`src/rtl/gpioemu_pkg.sv`:
```
// Shared definitions for the GPIO emulator bus: register map, status bit
// layout and the master's FSM state encoding.
package gpioemu_pkg;

   localparam logic [15:0] ADDR_A1 = 16'h00F8;
   localparam logic [15:0] ADDR_A2 = 16'h00FC;
   localparam logic [15:0] ADDR_W  = 16'h0100;
   localparam logic [15:0] ADDR_S  = 16'h0104;

   localparam int unsigned S_READY_BIT = 0;

   typedef enum logic [3:0] {
      IDLE,
      WR_A1,
      GAP1,
      WR_A2,
      GAP2,
      RD_S,
      GAP_S,
      RD_W,
      FIN
   } state_t;

endpackage

```
`src/rtl/bus_strobe_timer.sv`:
```
// Counts the cycles of an active bus strobe and flags its final cycle.
// The count restarts whenever the strobe is inactive, so every access
// separated by a gap cycle gets a full STROBE_CYCLES window.
module bus_strobe_timer #(
   parameter int unsigned STROBE_CYCLES = 2
) (
   input  logic i_clk,
   input  logic i_rst,
   input  logic i_en,
   output logic o_last
);

   logic [3:0] r_cnt;
   logic       w_last;

   assign w_last = i_en && (r_cnt == 4'(STROBE_CYCLES - 1));
   assign o_last = w_last;

   // Advance while the strobe is held; clear on its last cycle or when idle.
   always_ff @(posedge i_clk or posedge i_rst) begin
      if (i_rst) begin
         r_cnt <= '0;
      end else if (i_en && !w_last) begin
         r_cnt <= r_cnt + 4'd1;
      end else begin
         r_cnt <= '0;
      end
   end

endmodule

```
`src/rtl/gcd_bus_master.sv`:
```
// Bus master that runs one GCD job on the GPIO emulator slave: writes both
// operands, polls the status register until ready (or timeout), then reads
// the result.
module gcd_bus_master #(
   parameter int unsigned STROBE_CYCLES = 2,
   parameter int unsigned POLL_LIMIT    = 64
) (
   input  logic        clk,
   input  logic        reset,
   input  logic        start,
   input  logic [31:0] op_a,
   input  logic [31:0] op_b,
   output logic        busy,
   output logic        done,
   output logic        error,
   output logic [31:0] result,
   output logic [15:0] saddress,
   output logic        srd,
   output logic        swr,
   output logic [31:0] sdata_out,
   input  logic [31:0] sdata_in
);

   import gpioemu_pkg::*;

   state_t      r_state;
   state_t      w_state_nxt;
   logic [31:0] r_opb;
   logic [31:0] r_result;
   logic [15:0] r_saddr;
   logic [31:0] r_sdout;
   logic [9:0]  r_poll;
   logic        r_rdy;
   logic        r_ok;

   logic        w_srd;
   logic        w_swr;
   logic        w_busy;
   logic        w_done;
   logic        w_error;
   logic        w_last;
   logic        w_accept;
   logic        w_ready;
   logic [9:0]  w_poll_inc;

   assign w_accept   = (r_state == IDLE) && start;
   assign w_ready    = sdata_in[S_READY_BIT];
   assign w_poll_inc = r_poll + 10'd1;

   bus_strobe_timer #(
      .STROBE_CYCLES (STROBE_CYCLES)
   ) u_timer (
      .i_clk  (clk),
      .i_rst  (reset),
      .i_en   (w_srd | w_swr),
      .o_last (w_last)
   );

   // State register.
   always_ff @(posedge clk or posedge reset) begin
      if (reset) begin
         r_state <= IDLE;
      end else begin
         r_state <= w_state_nxt;
      end
   end

   // Next-state and strobe/status decode; strobes come straight from state
   // so a reset drops them without waiting for a clock edge.
   always_comb begin
      w_state_nxt = r_state;
      w_srd       = 1'b0;
      w_swr       = 1'b0;
      w_busy      = 1'b1;
      w_done      = 1'b0;
      w_error     = 1'b0;
      case (r_state)
         IDLE: begin
            w_busy = 1'b0;
            if (start) w_state_nxt = WR_A1;
         end
         WR_A1: begin
            w_swr = 1'b1;
            if (w_last) w_state_nxt = GAP1;
         end
         GAP1: w_state_nxt = WR_A2;
         WR_A2: begin
            w_swr = 1'b1;
            if (w_last) w_state_nxt = GAP2;
         end
         GAP2: w_state_nxt = RD_S;
         RD_S: begin
            w_srd = 1'b1;
            if (w_last) begin
               if (w_ready || (32'(w_poll_inc) < POLL_LIMIT)) w_state_nxt = GAP_S;
               else                                           w_state_nxt = FIN;
            end
         end
         GAP_S: w_state_nxt = r_rdy ? RD_W : RD_S;
         RD_W: begin
            w_srd = 1'b1;
            if (w_last) w_state_nxt = FIN;
         end
         FIN: begin
            w_busy      = 1'b0;
            w_done      = r_ok;
            w_error     = !r_ok;
            w_state_nxt = IDLE;
         end
         default: w_state_nxt = IDLE;
      endcase
   end

   // Job datapath: operand capture, bus address/data set-up, poll count,
   // ready flag and result. Address/data change only when leaving a gap
   // cycle (or on accept), so they stay stable through each gap.
   always_ff @(posedge clk or posedge reset) begin
      if (reset) begin
         r_opb    <= '0;
         r_result <= '0;
         r_saddr  <= '0;
         r_sdout  <= '0;
         r_poll   <= '0;
         r_rdy    <= 1'b0;
         r_ok     <= 1'b0;
      end else begin
         if (w_accept) begin
            r_opb   <= op_b;
            r_saddr <= ADDR_A1;
            r_sdout <= op_a;
            r_poll  <= '0;
            r_rdy   <= 1'b0;
            r_ok    <= 1'b0;
         end
         if (r_state == GAP1) begin
            r_saddr <= ADDR_A2;
            r_sdout <= r_opb;
         end
         if (r_state == GAP2 || (r_state == GAP_S && !r_rdy)) r_saddr <= ADDR_S;
         if (r_state == GAP_S && r_rdy) r_saddr <= ADDR_W;
         if (r_state == RD_S && w_last) begin
            r_poll <= w_poll_inc;
            r_rdy  <= w_ready;
         end
         if (r_state == RD_W && w_last) begin
            r_result <= sdata_in;
            r_ok     <= 1'b1;
         end
      end
   end

   assign busy      = w_busy;
   assign done      = w_done;
   assign error     = w_error;
   assign srd       = w_srd;
   assign swr       = w_swr;
   assign result    = r_result;
   assign saddress  = r_saddr;
   assign sdata_out = r_sdout;

endmodule

```
`config.mk`:
```
export PLATFORM = ihp-sg13g2
export DESIGN_NAME = gcd_bus_master
export DESIGN_NICKNAME = d
export VERILOG_FILES = /design/src/rtl/gpioemu_pkg.sv /design/src/rtl/bus_strobe_timer.sv /design/src/rtl/gcd_bus_master.sv
export SDC_FILE = /design/constraint.sdc
export NUM_CORES = 1
export LEC_CHECK = 0
export BUFFER_PORTS_ARGS = -buffer_cell sg13g2_buf_1
export CAP_MARGIN = 0
export CORE_ASPECT_RATIO = 0.75
export CORE_MARGIN = 30
export CORE_UTILIZATION = 52
export CTS_CLUSTER_DIAMETER = 80
export CTS_CLUSTER_SIZE = 8
export DETAILED_ROUTE_END_ITERATION = 10
export PLACE_DENSITY = 0.91
export SYNTH_ARGS = -nofsm -noshare
export SYNTH_HDL_FRONTEND = slang
export SYNTH_SLANG_ARGS = --single-unit
```
`constraint.sdc`:
```
create_clock -name clk -period 3.15 [get_ports clk]
set_clock_uncertainty 0.1 [all_clocks]
set_input_delay 0.315 -clock clk [delete_from_list [all_inputs] [get_ports clk]]
set_output_delay 0.315 -clock clk [all_outputs]
set_load 0.02 [all_outputs]
```
==> qor.yml, run 1 <==
synth_warnings: 1
grt_pass1_wl_mm: 32.77
grt_pass1_vias: 4133
vias: 3855
ys_seq_elements: 119
metal4_length_um: 820
cts_tree: "built"
clkTransAtPathRegs_ns: 0.02
status: "complete, but fails checks"
synth_common_cells: "mux2_1, dfrbpq_1, buf_1"
leakage_nw: 481.2
htree_levels: 5
netlist-cell-type-count: 29
cp.required_ns: 3.28
cts_resized: 0
via_per_inst: 6.080
initial_core_util_pct: 52.40
fin_cells: 634
routed-wl-metal3_mm: 8.373
first_pass_iters: 4
insertion_delay_ns: 0.36
cts_root_buffer: "buf_8"
portBuffers: 174
cp.depth: 6
clock_path_buffers: 3
setup_viol: 0
cp_slowest_cell: "nor2_1"
startpoint_type: "flop"
drtAntennaViolNets: 0
drive_above_1_share_pct: 8.360
antenna_cells: 0
avgSynthCellArea_um2: 24.43
cts_buffers: 49
die_h_um: 177.5
area_delta_synth_final_pct: 28.58
min_from: "sdata_in[28]"
cap_viol_max_count: 0
die_area_mm2: 0.03847
rsz0062_at_grt: "no"
num_io_pins: 184
place.gp.congestion: 0.5492
max_slew_margin_pct: 79.19
drv_slew: 0
worstReg2RegStart: "r_state[0]"
finalCritPeriodShare_pct: 63.46
drtIter0Drc: 200
cp.arrival_ns: 2.13
hold_viol: 0
tightest_slew_ns: 0.5217
grt_max_degree: 17
p_per_area_mw_per_mm2: 550.7
drv_fanout: 1
crit_fanout: 8
postCtsHoldBufs: 0
wl_metal2_mm: 12.80
die_x_um: 216.7
synthTopCellsByArea: "dfrbpq_1, mux2_1, o21ai_1"
setup-tns-final_ns: 0
crit_buf_inv: 2
antenna_found_initial: 0
hpwl_mm: 16.84
synth.top_cell.area_share_pct: 60.86
hold_class: "in -> reg"
min_period_ns: 1.999
n_fill_cell: 795
crit_path_frequent_cell: "buf_1"
tapCellCount: 0
post-cts-setup-buffer-count: 0
place_area_mm2: 0.01076
gr-usage-all-layers_pct: 7.643
ys.flop_type: "dfrbpq_1"
crit_type: "reg -> reg"
num-nets-final: 726
failed_checks: "max-fanout violations"
place_inst: 576
route.detailed.drc: 0
r2r_setup_slack_ns: 1.15
grt-ovfl-total: 0
r2r.worst_path.cells: 6
synth_area_mm2: 0.009578
clock.fmax_mhz: 500.3
slowest_delay_ns: 0.37
clock_sinks: 119
rows: 31
syn_inst: 392
stdcell_area_mm2: 0.01232
peakVddDrop_uv: 5815
fp.coreArea_mm2: 0.01828
wl_per_cell_um: 34.71
ys_seq_area_share_pct: 60.86
ff_latch_area_mm2: 0.005830
yosysMostFrequentCell: "mux2_1"
startpoint: "r_state[0]"
multi_input_area_mm2: 0.003259
cp-end-kind: "flop"
hold_path_depth: 2
critPathTopFamily: "simple AND/OR/NAND/NOR gates"
yosysTopAreaCell: "dfrbpq_1"
drt_wl_total_mm: 22.01
worstPathCellList: "nor2b_2 -> nand4_1 -> nor2_1 -> buf_1 -> buf_1 -> mux2_1"
[state kept, by name, summed over array words and instances (netlist names)]
register	flops
r_state	4
u_timer.r_cnt	4
r_opb	32
r_ok	1
result	32
r_rdy	1
saddress	3
r_poll	10
sdata_out	32
[per-stage QoR]
stage | util [%] | worst slack [ns] | power (mW) | hold WS [ns]
after floorplan | - | 0.4884 | 4.230 | 0.1801
after global placement | 58.88 | 1.270 | 4.606 | 0.1786
after detailed placement | 58.88 | 1.172 | 4.681 | 0.1931
after CTS | 67.37 | 1.164 | 6.824 | 0.02176
after global routing | 67.37 | 1.030 | 7.068 | 0.02215
final | 67.37 | 1.151 | 6.783 | 0.04382
[report_power, final]
part           switching [mW]  internal [mW]  total, mW
sequential              0.261           2.99       3.25
combinational           0.755          0.676       1.43
clock                   0.591           1.51       2.10
total                    1.61           5.17       6.78
[placed cells by master (no fill, tap or decap)]
| master | instances |
|---|---|
| a21o_1 | 2 |
| a21oi_1 | 7 |
| a221oi_1 | 2 |
| a22oi_1 | 4 |
| and2_1 | 5 |
| and3_1 | 2 |
| and4_1 | 2 |
| buf_1 | 215 |
| buf_16 | 16 |
| buf_8 | 33 |
| dfrbpq_1 | 119 |
| inv_1 | 18 |
| mux2_1 | 129 |
| nand2_1 | 8 |
| nand2b_1 | 3 |
| nand3_1 | 10 |
| nand3b_1 | 1 |
| nand4_1 | 2 |
| nor2_1 | 14 |
| nor2_2 | 2 |
| nor2b_1 | 1 |
| nor2b_2 | 2 |
| nor3_1 | 3 |
| nor4_1 | 1 |
| o21ai_1 | 18 |
| tielo | 9 |
| xnor2_1 | 2 |
| xor2_1 | 4 |
[final timing paths]
kind | endpoint
min in group asynchronous | r_opb[3]
hold / removal | result[28]
max in group asynchronous | result[11]
hold reg to reg | saddress[2]
setup / recovery | result[11]
setup reg to reg | result[11]
[cell type report]
type                            instances  area share, %
Sequential cell                       119          47.33
Clock inverter                          9         0.3978
Inverter                                9         0.3978
Multi-Input combinational cell        224          26.46
Timing Repair Buffer                  215          12.67
Clock buffer                           49          12.21
Tie cell                                9         0.5303
[kinds of logic (layout without fill, tap and decap cells)]
logic type / after synthesis / count (layout) / share of synthesized area (%)
other: 1 / 9 / 0.07577
AOI/OAI and AO/OA: 33 / 33 / 3.389
buffers and inverters: 48 / 282 / 5.039
xor gates and xnor gates: 6 / 6 / 0.9093
muxes: 129 / 129 / 24.44
DFF: 119 / 119 / 60.86
and+or+nand+nor: 56 / 56 / 5.285
[routing by layer]
layer   GRT usage [%]  part of all wire, %
Metal5              0                0.050
Metal4         0.3446                  3.7
Metal3          10.50                   38
Metal2          21.09                   58
No activity file was read; power rests on OpenSTA's default activity.
==> run 2: changes to the inputs <==
Settings changed: CORE_UTILIZATION 52 to 47, PLACE_DENSITY 0.91 to 0.88.
Clock period 3.15 ns to 1.65 ns, I/O delays scaled along.
==> run 2 against run 1 <==
The flow still finishes with violations (max-fanout violations). Core utilization rose by 3.0 points. Non-clock buffer count rose by 107. Via count rose by 11%. Fmax rose by 31%. Die area rose by 7.3%. Clock-buffer cell count did not move. Clock power rose by 92%. Routed wire length rose by 16%. Sequential share of layout area fell by 5.6 points. Power rose by 95%. Register-to-register slack got worse by 1.0 ns. Highest routed layer is now Metal4.
==> qor.yml, run 2 (same netlist as run 1, synthesis figures left out) <==
die_x_um: 224.8  # +3.7%
drtAntennaViolNets: 0  # unchanged
final_common_cell: "buf_1"
crit_fanout: 7  # -1
cp.arrival_ns: 1.67  # -0.46 ns
peakVddDrop_uv: 9616  # +65%
wl_per_cell_um: 34.31  # -1.2%
crit_path_frequent_cell: "mux2_1"
wl_metal2_mm: 14.80  # +16%
drv_slew: 0  # unchanged
cts_buffers: 49  # unchanged
rows: 32  # +3.2%
hold_path_depth: 3  # +1
fp.coreArea_mm2: 0.01986  # +8.6%
drive_above_1_share_pct: 9.582  # +1.2 points
first_pass_iters: 4  # unchanged
min_from: "op_a[17]"
crit_type: "reg -> reg"
die_h_um: 183.6  # +3.4%
drtIter0Drc: 215  # +7.5%
hpwl_mm: 17.42  # +3.5%
num-nets-final: 833  # +15%
worstReg2RegStart: "r_state[3]"
clock.fmax_mhz: 653.7  # +31%
hold_class: "in -> reg"
portBuffers: 174  # unchanged
cts_root_buffer: "buf_8"
grt_pass1_wl_mm: 36.55  # +12%
htree_levels: 5  # unchanged
tightest_slew_ns: 0.2812  # -0.2406 ns
initial_core_util_pct: 48.24  # -4.2 points
final_util_pct: 70.42  # +3.0 points
r2r.worst_path.cells: 6  # unchanged
failed_checks: "max-fanout violations"
num_io_pins: 184  # unchanged
drv_fanout: 1  # unchanged
antenna_found_initial: 0  # unchanged
routed-wl-metal3_mm: 10.15  # +21%
cp-end-kind: "flop"
vias: 4275  # +11%
grt_pass1_vias: 4624  # +12%
ff_latch_area_mm2: 0.005830  # unchanged
grt-ovfl-total: 0  # unchanged
route.detailed.drc: 0  # unchanged
min_period_ns: 1.530  # -0.4691 ns
cts_tree: "built"
setup-tns-final_ns: 0  # unchanged
clkTransAtPathRegs_ns: 0.02  # about the same
status: "complete, but fails checks"
final_cell_mix: "buf_1, mux2_1, dfrbpq_1, dlygate4sd3_1, buf_8"
cp_slowest_cell: "nand3_1"
grt_max_degree: 17  # unchanged
tapCellCount: 0  # unchanged
leakage_nw: 516.3  # +7.3%
via_per_inst: 5.769  # -5.1%
worstPathCellList: "nor2_2 -> nand3_1 -> buf_2 -> buf_1 -> mux2_1 -> mux2_1"
hold_viol: 0  # unchanged
cap_viol_max_count: 0  # unchanged
post-cts-setup-buffer-count: 0  # unchanged
p_per_area_mw_per_mm2: 943.9  # +71%
clock_path_buffers: 3  # unchanged
total_power_mw: 13.20  # +95%
multi_input_area_mm2: 0.003262  # +0.11%
highest_layer: "Metal4"
startpoint: "r_state[3]"
place.gp.congestion: 0.6044  # +10%
slowest_delay_ns: 0.29  # -0.08 ns
cp.required_ns: 1.79  # -1.49 ns
max_slew_margin_pct: 88.79  # +9.6 points
antenna_cells: 0  # unchanged
n_fill_cell: 792  # -0.38%
metal4_length_um: 475  # -42%
drt_wl_total_mm: 25.43  # +16%
area_delta_synth_final_pct: 45.99
die_area_mm2: 0.04129  # +7.3%
gr-usage-all-layers_pct: 7.948  # +0.30 points
insertion_delay_ns: 0.36  # about the same
clock_sinks: 119  # unchanged
finalCritPeriodShare_pct: 92.72  # +29 points
rsz0062_at_grt: "no"
startpoint_type: "flop"
setup_viol: 0  # unchanged
[run 2: cell types whose count changed in the layout (fill, tap and decap cells not counted)]
cell | before | now
dlygate4sd3_1 | 0 | 92
buf_2 | 0 | 12
buf_4 | 0 | 4
inv_2 | 0 | 1
nor2_2 | 2 | 3
inv_1 | 18 | 17
buf_1 | 215 | 214
nor2_1 | 14 | 13
[run 2: power by group]
group          switching, mW  internal, mW
logic                   1.51          1.43
registers              0.523          5.71
clock network           1.15          2.88
total                   3.18          10.0
[run 2: path summary, 6_finish.rpt]
kind | end | slack (ns)
setup / recovery | sdata_out[30] | 0.12
hold / removal | sdata_out[17] | 0.02
setup reg to reg | sdata_out[30] | 0.12
hold reg to reg | saddress[2] | 0.20
max in group asynchronous | r_opb[23] | 0.84
min in group asynchronous | result[5] | 0.10
[run 2: cell type report]
type                            count  area share [%]
Timing Repair Buffer              322           23.04
Multi-Input combinational cell    224           23.33
Clock inverter                      9          0.3503
Sequential cell                   119           41.69
Inverter                            9          0.3633
Clock buffer                       49           10.76
Tie cell                            9          0.4671
[run 2: repair_timing]
action / 4_1_cts / 5_1_grt
hold endpoints to repair: 91 / 3
hold buffers: 89 / 3
gates resized for setup: 0 / 3
endpoints found under the setup margin: 0 / 3
[run 2: through the flow]
step / area [um2] / cells / hold slack (ns) / worst slack (ns)
2_1_floorplan: 9638 / 400 / 0.1801 / 0.1336
6_report: 13980 / 741 / 0.01790 / 0.1202
3_5_place_dp: 10920 / 591 / 0.1956 / 0.1460
3_3_place_gp: 10920 / 591 / 0.1768 / 0.2004
5_1_grt: 13980 / 741 / 0.0002710 / 0.02339
4_1_cts: 13930 / 738 / 0.0004063 / 0.1345
[run 2: worst max-delay path: cells and delay by family (launching register included)]
kind                   cells  cell delay (ns)
buffers and inverters      2             0.34
AND/OR/NAND/NOR            2             0.46
multiplexers               2             0.28
flip-flops                 1             0.24
[run 2: layer usage]
layer	GRT usage [%]	vias up
Metal3	11.42	62
Metal4	0.1266	0
Metal5	0	-
Metal1	-	2154
Metal2	21.40	2059
==> run 3: changes to the inputs <==
Settings changed: GPL_TIMING_DRIVEN set to 0.
==> run 3 against run 2 <==
The flow still finishes with violations (max-fanout violations). Sequential power is 0.6% lower. Register-to-register slack worse by 0.02 ns. Fmax is 2.6% lower. Clock-buffer cell count stayed put. Worst setup slack worse by 0.041 ns. Hold slack hardly changed. Critical path type is now reg -> out. Critical endpoint is now error. Largest cell class unchanged. Highest routed layer is now Metal5.
==> qor.yml, run 3 (same netlist as run 1, synthesis figures left out) <==
status: "complete, but fails checks"
failed_checks: "max-fanout violations"
hold_viol: 0  # unchanged
hold_path_end: "sdata_out[12]"
leakage_nw: 504.3  # -2.3%
fp.coreArea_mm2: 0.01986  # unchanged
cp-end-kind: "output pin"
worstPathCellList: "buf_4 -> buf_4 -> nor2_2 -> inv_1 -> nor2_1 -> inv_1 -> nor3_1 -> buf_1"
drv_slew: 0  # unchanged
hold_ws_ns: 0.01808  # +0.0001763 ns
cts_root_buffer: "buf_8"
min_period_ns: 1.571  # +0.04127 ns
cp.required_ns: 1.38  # -0.41 ns
timing.rr.end: "r_poll[4]"
grt_pass1_vias: 4800  # +3.8%
routed-wl-metal3_mm: 10.41  # +2.5%
antenna_found_initial: 0  # unchanged
stdcell_area_mm2: 0.01432  # +2.4%
drt_wl_total_mm: 26.85  # +5.6%
clock.fmax_mhz: 636.5  # -2.6%
tapCellCount: 0  # unchanged
slowest_delay_ns: 0.17  # -0.12 ns
grt_pass1_wl_mm: 39.00  # +6.7%
drtAntennaViolNets: 0  # unchanged
via_per_inst: 5.866  # +1.7%
area_delta_synth_final_pct: 49.50
hold_class: "in -> reg"
first_pass_iters: 4  # unchanged
ff_latch_area_mm2: 0.005830  # unchanged
rows: 32  # unchanged
wl_per_cell_um: 34.96  # +1.9%
hpwl_mm: 18.09  # +3.8%
setup_viol: 0  # unchanged
cp.arrival_ns: 1.31  # -0.36 ns
crit_type: "reg -> out"
die_area_mm2: 0.04129  # unchanged
place_area_mm2: 0.01117  # +2.3%
r2r.worst_path.cells: 12  # +6
peakVddDrop_uv: 12640  # +31%
grt_max_degree: 17  # unchanged
r2r_setup_slack_ns: 0.10  # -0.02 ns
initial_core_util_pct: 48.24  # unchanged
die_h_um: 183.6  # unchanged
wl_metal2_mm: 15.28  # +3.2%
final_cell_mix: "buf_1, mux2_1, dfrbpq_1, dlygate4sd3_1, buf_8"
p_per_area_mw_per_mm2: 936.7  # -0.76%
antenna_cells: 0  # unchanged
drive_above_1_share_pct: 11.07  # +1.5 points
cts_tree: "built"
cts_buffers: 49  # unchanged
hold_path_depth: 3  # unchanged
vias: 4505  # +5.4%
drv_fanout: 1  # unchanged
die_x_um: 224.8  # unchanged
final_common_cell: "buf_1"
clock_path_buffers: 3  # unchanged
portBuffers: 174  # unchanged
n_fill_cell: 758  # -4.3%
clock_sinks: 119  # unchanged
finalCritPeriodShare_pct: 95.22  # +2.5 points
num_io_pins: 184  # unchanged
route.detailed.drc: 0  # unchanged
drtIter0Drc: 311  # +45%
multi_input_area_mm2: 0.003262  # unchanged
max_slew_margin_pct: 88.52  # -0.26 points
cap_viol_max_count: 0  # unchanged
crit_fanout: 8  # +1
grt-ovfl-total: 0  # unchanged
place.gp.congestion: 0.5903  # -2.3%
insertion_delay_ns: 0.36  # about the same
startpoint_type: "flop"
htree_levels: 5  # unchanged
num-nets-final: 860  # +3.2%
min_from: "op_a[12]"
worstReg2RegStart: "r_state[1]"
metal4_length_mm: 1.141  # +140%
tightest_slew_ns: 0.2878  # +0.006601 ns
total_power_mw: 13.41  # +1.6%
clkTransAtPathRegs_ns: 0.03  # about the same
gr-usage-all-layers_pct: 8.455  # +0.51 points
cp_slowest_cell: "dfrbpq_1"
[run 3: cell count changes in the layout (fill, tap and decap cells not counted), sizes merged]
cell         before  now
buf             279  305
dlygate4sd3      92   93
[run 3: worst max path at each step]
stage	start	end	slack, ns	cells past startpoint
2_1_floorplan	reset	r_ok	0.13	1
3_3_place_gp	reset	result[10]	-0.31	2
3_5_place_dp	r_state[1]	r_opb[3]	-0.24	10
4_1_cts	r_state[1]	r_poll[4]	0.02	12
5_1_grt	r_state[1]	error	-0.02	8
6_report	r_state[1]	error	0.08	8
[run 3: per-stage QoR]
step	cells	TNS (ns)	setup WS [ns]	utilization, %
2_1_floorplan	400	0	0.1336	-
3_3_place_gp	574	-32.97	-0.3116	54.90
3_5_place_dp	611	-5.424	-0.2352	56.25
4_1_cts	761	0	0.01633	71.70
5_1_grt	768	-0.02468	-0.02468	72.11
6_report	768	0	0.07891	72.11
[run 3: cell type report]
cell class	count	area share (%)
clock inverter	9	0.3421
sequential	119	40.71
timing repair buffer	310	21.82
inverter	9	0.3548
multi-input combinational	224	22.78
buffer	39	3.028
clock buffer	49	10.50
tie	9	0.4562
[run 3: timing repair]
action	in CTS	in global routing
hold endpoints to repair	93	2
setup endpoints to repair	47	61
resized for setup	9	5
setup buffers	1	5
hold buffers	91	2
pin swaps	1	5
[run 3: critical path: cells and delay by family, from the launching register on]
| family | cells | cell delay (ns) |
|---|---|---|
| flops | 1 | 0.17 |
| simple gates | 3 | 0.30 |
| buf+inv | 5 | 0.47 |
[run 3: per-layer routing]
layer	part of all wire, %	global-route usage, %	vias to the layer above
Metal2	57	23.05	2137
Metal1	-	-	2206
Metal3	39	11.71	156
Metal5	0.089	0	-
Metal4	4.2	0.4113	6
[run 3: power breakdown]
part           switching [mW]  total, mW  internal (mW)
registers               0.488       6.19           5.71
logic                    1.63       3.18           1.55
clock network            1.15       4.03           2.88
total                    3.27       13.4           10.1
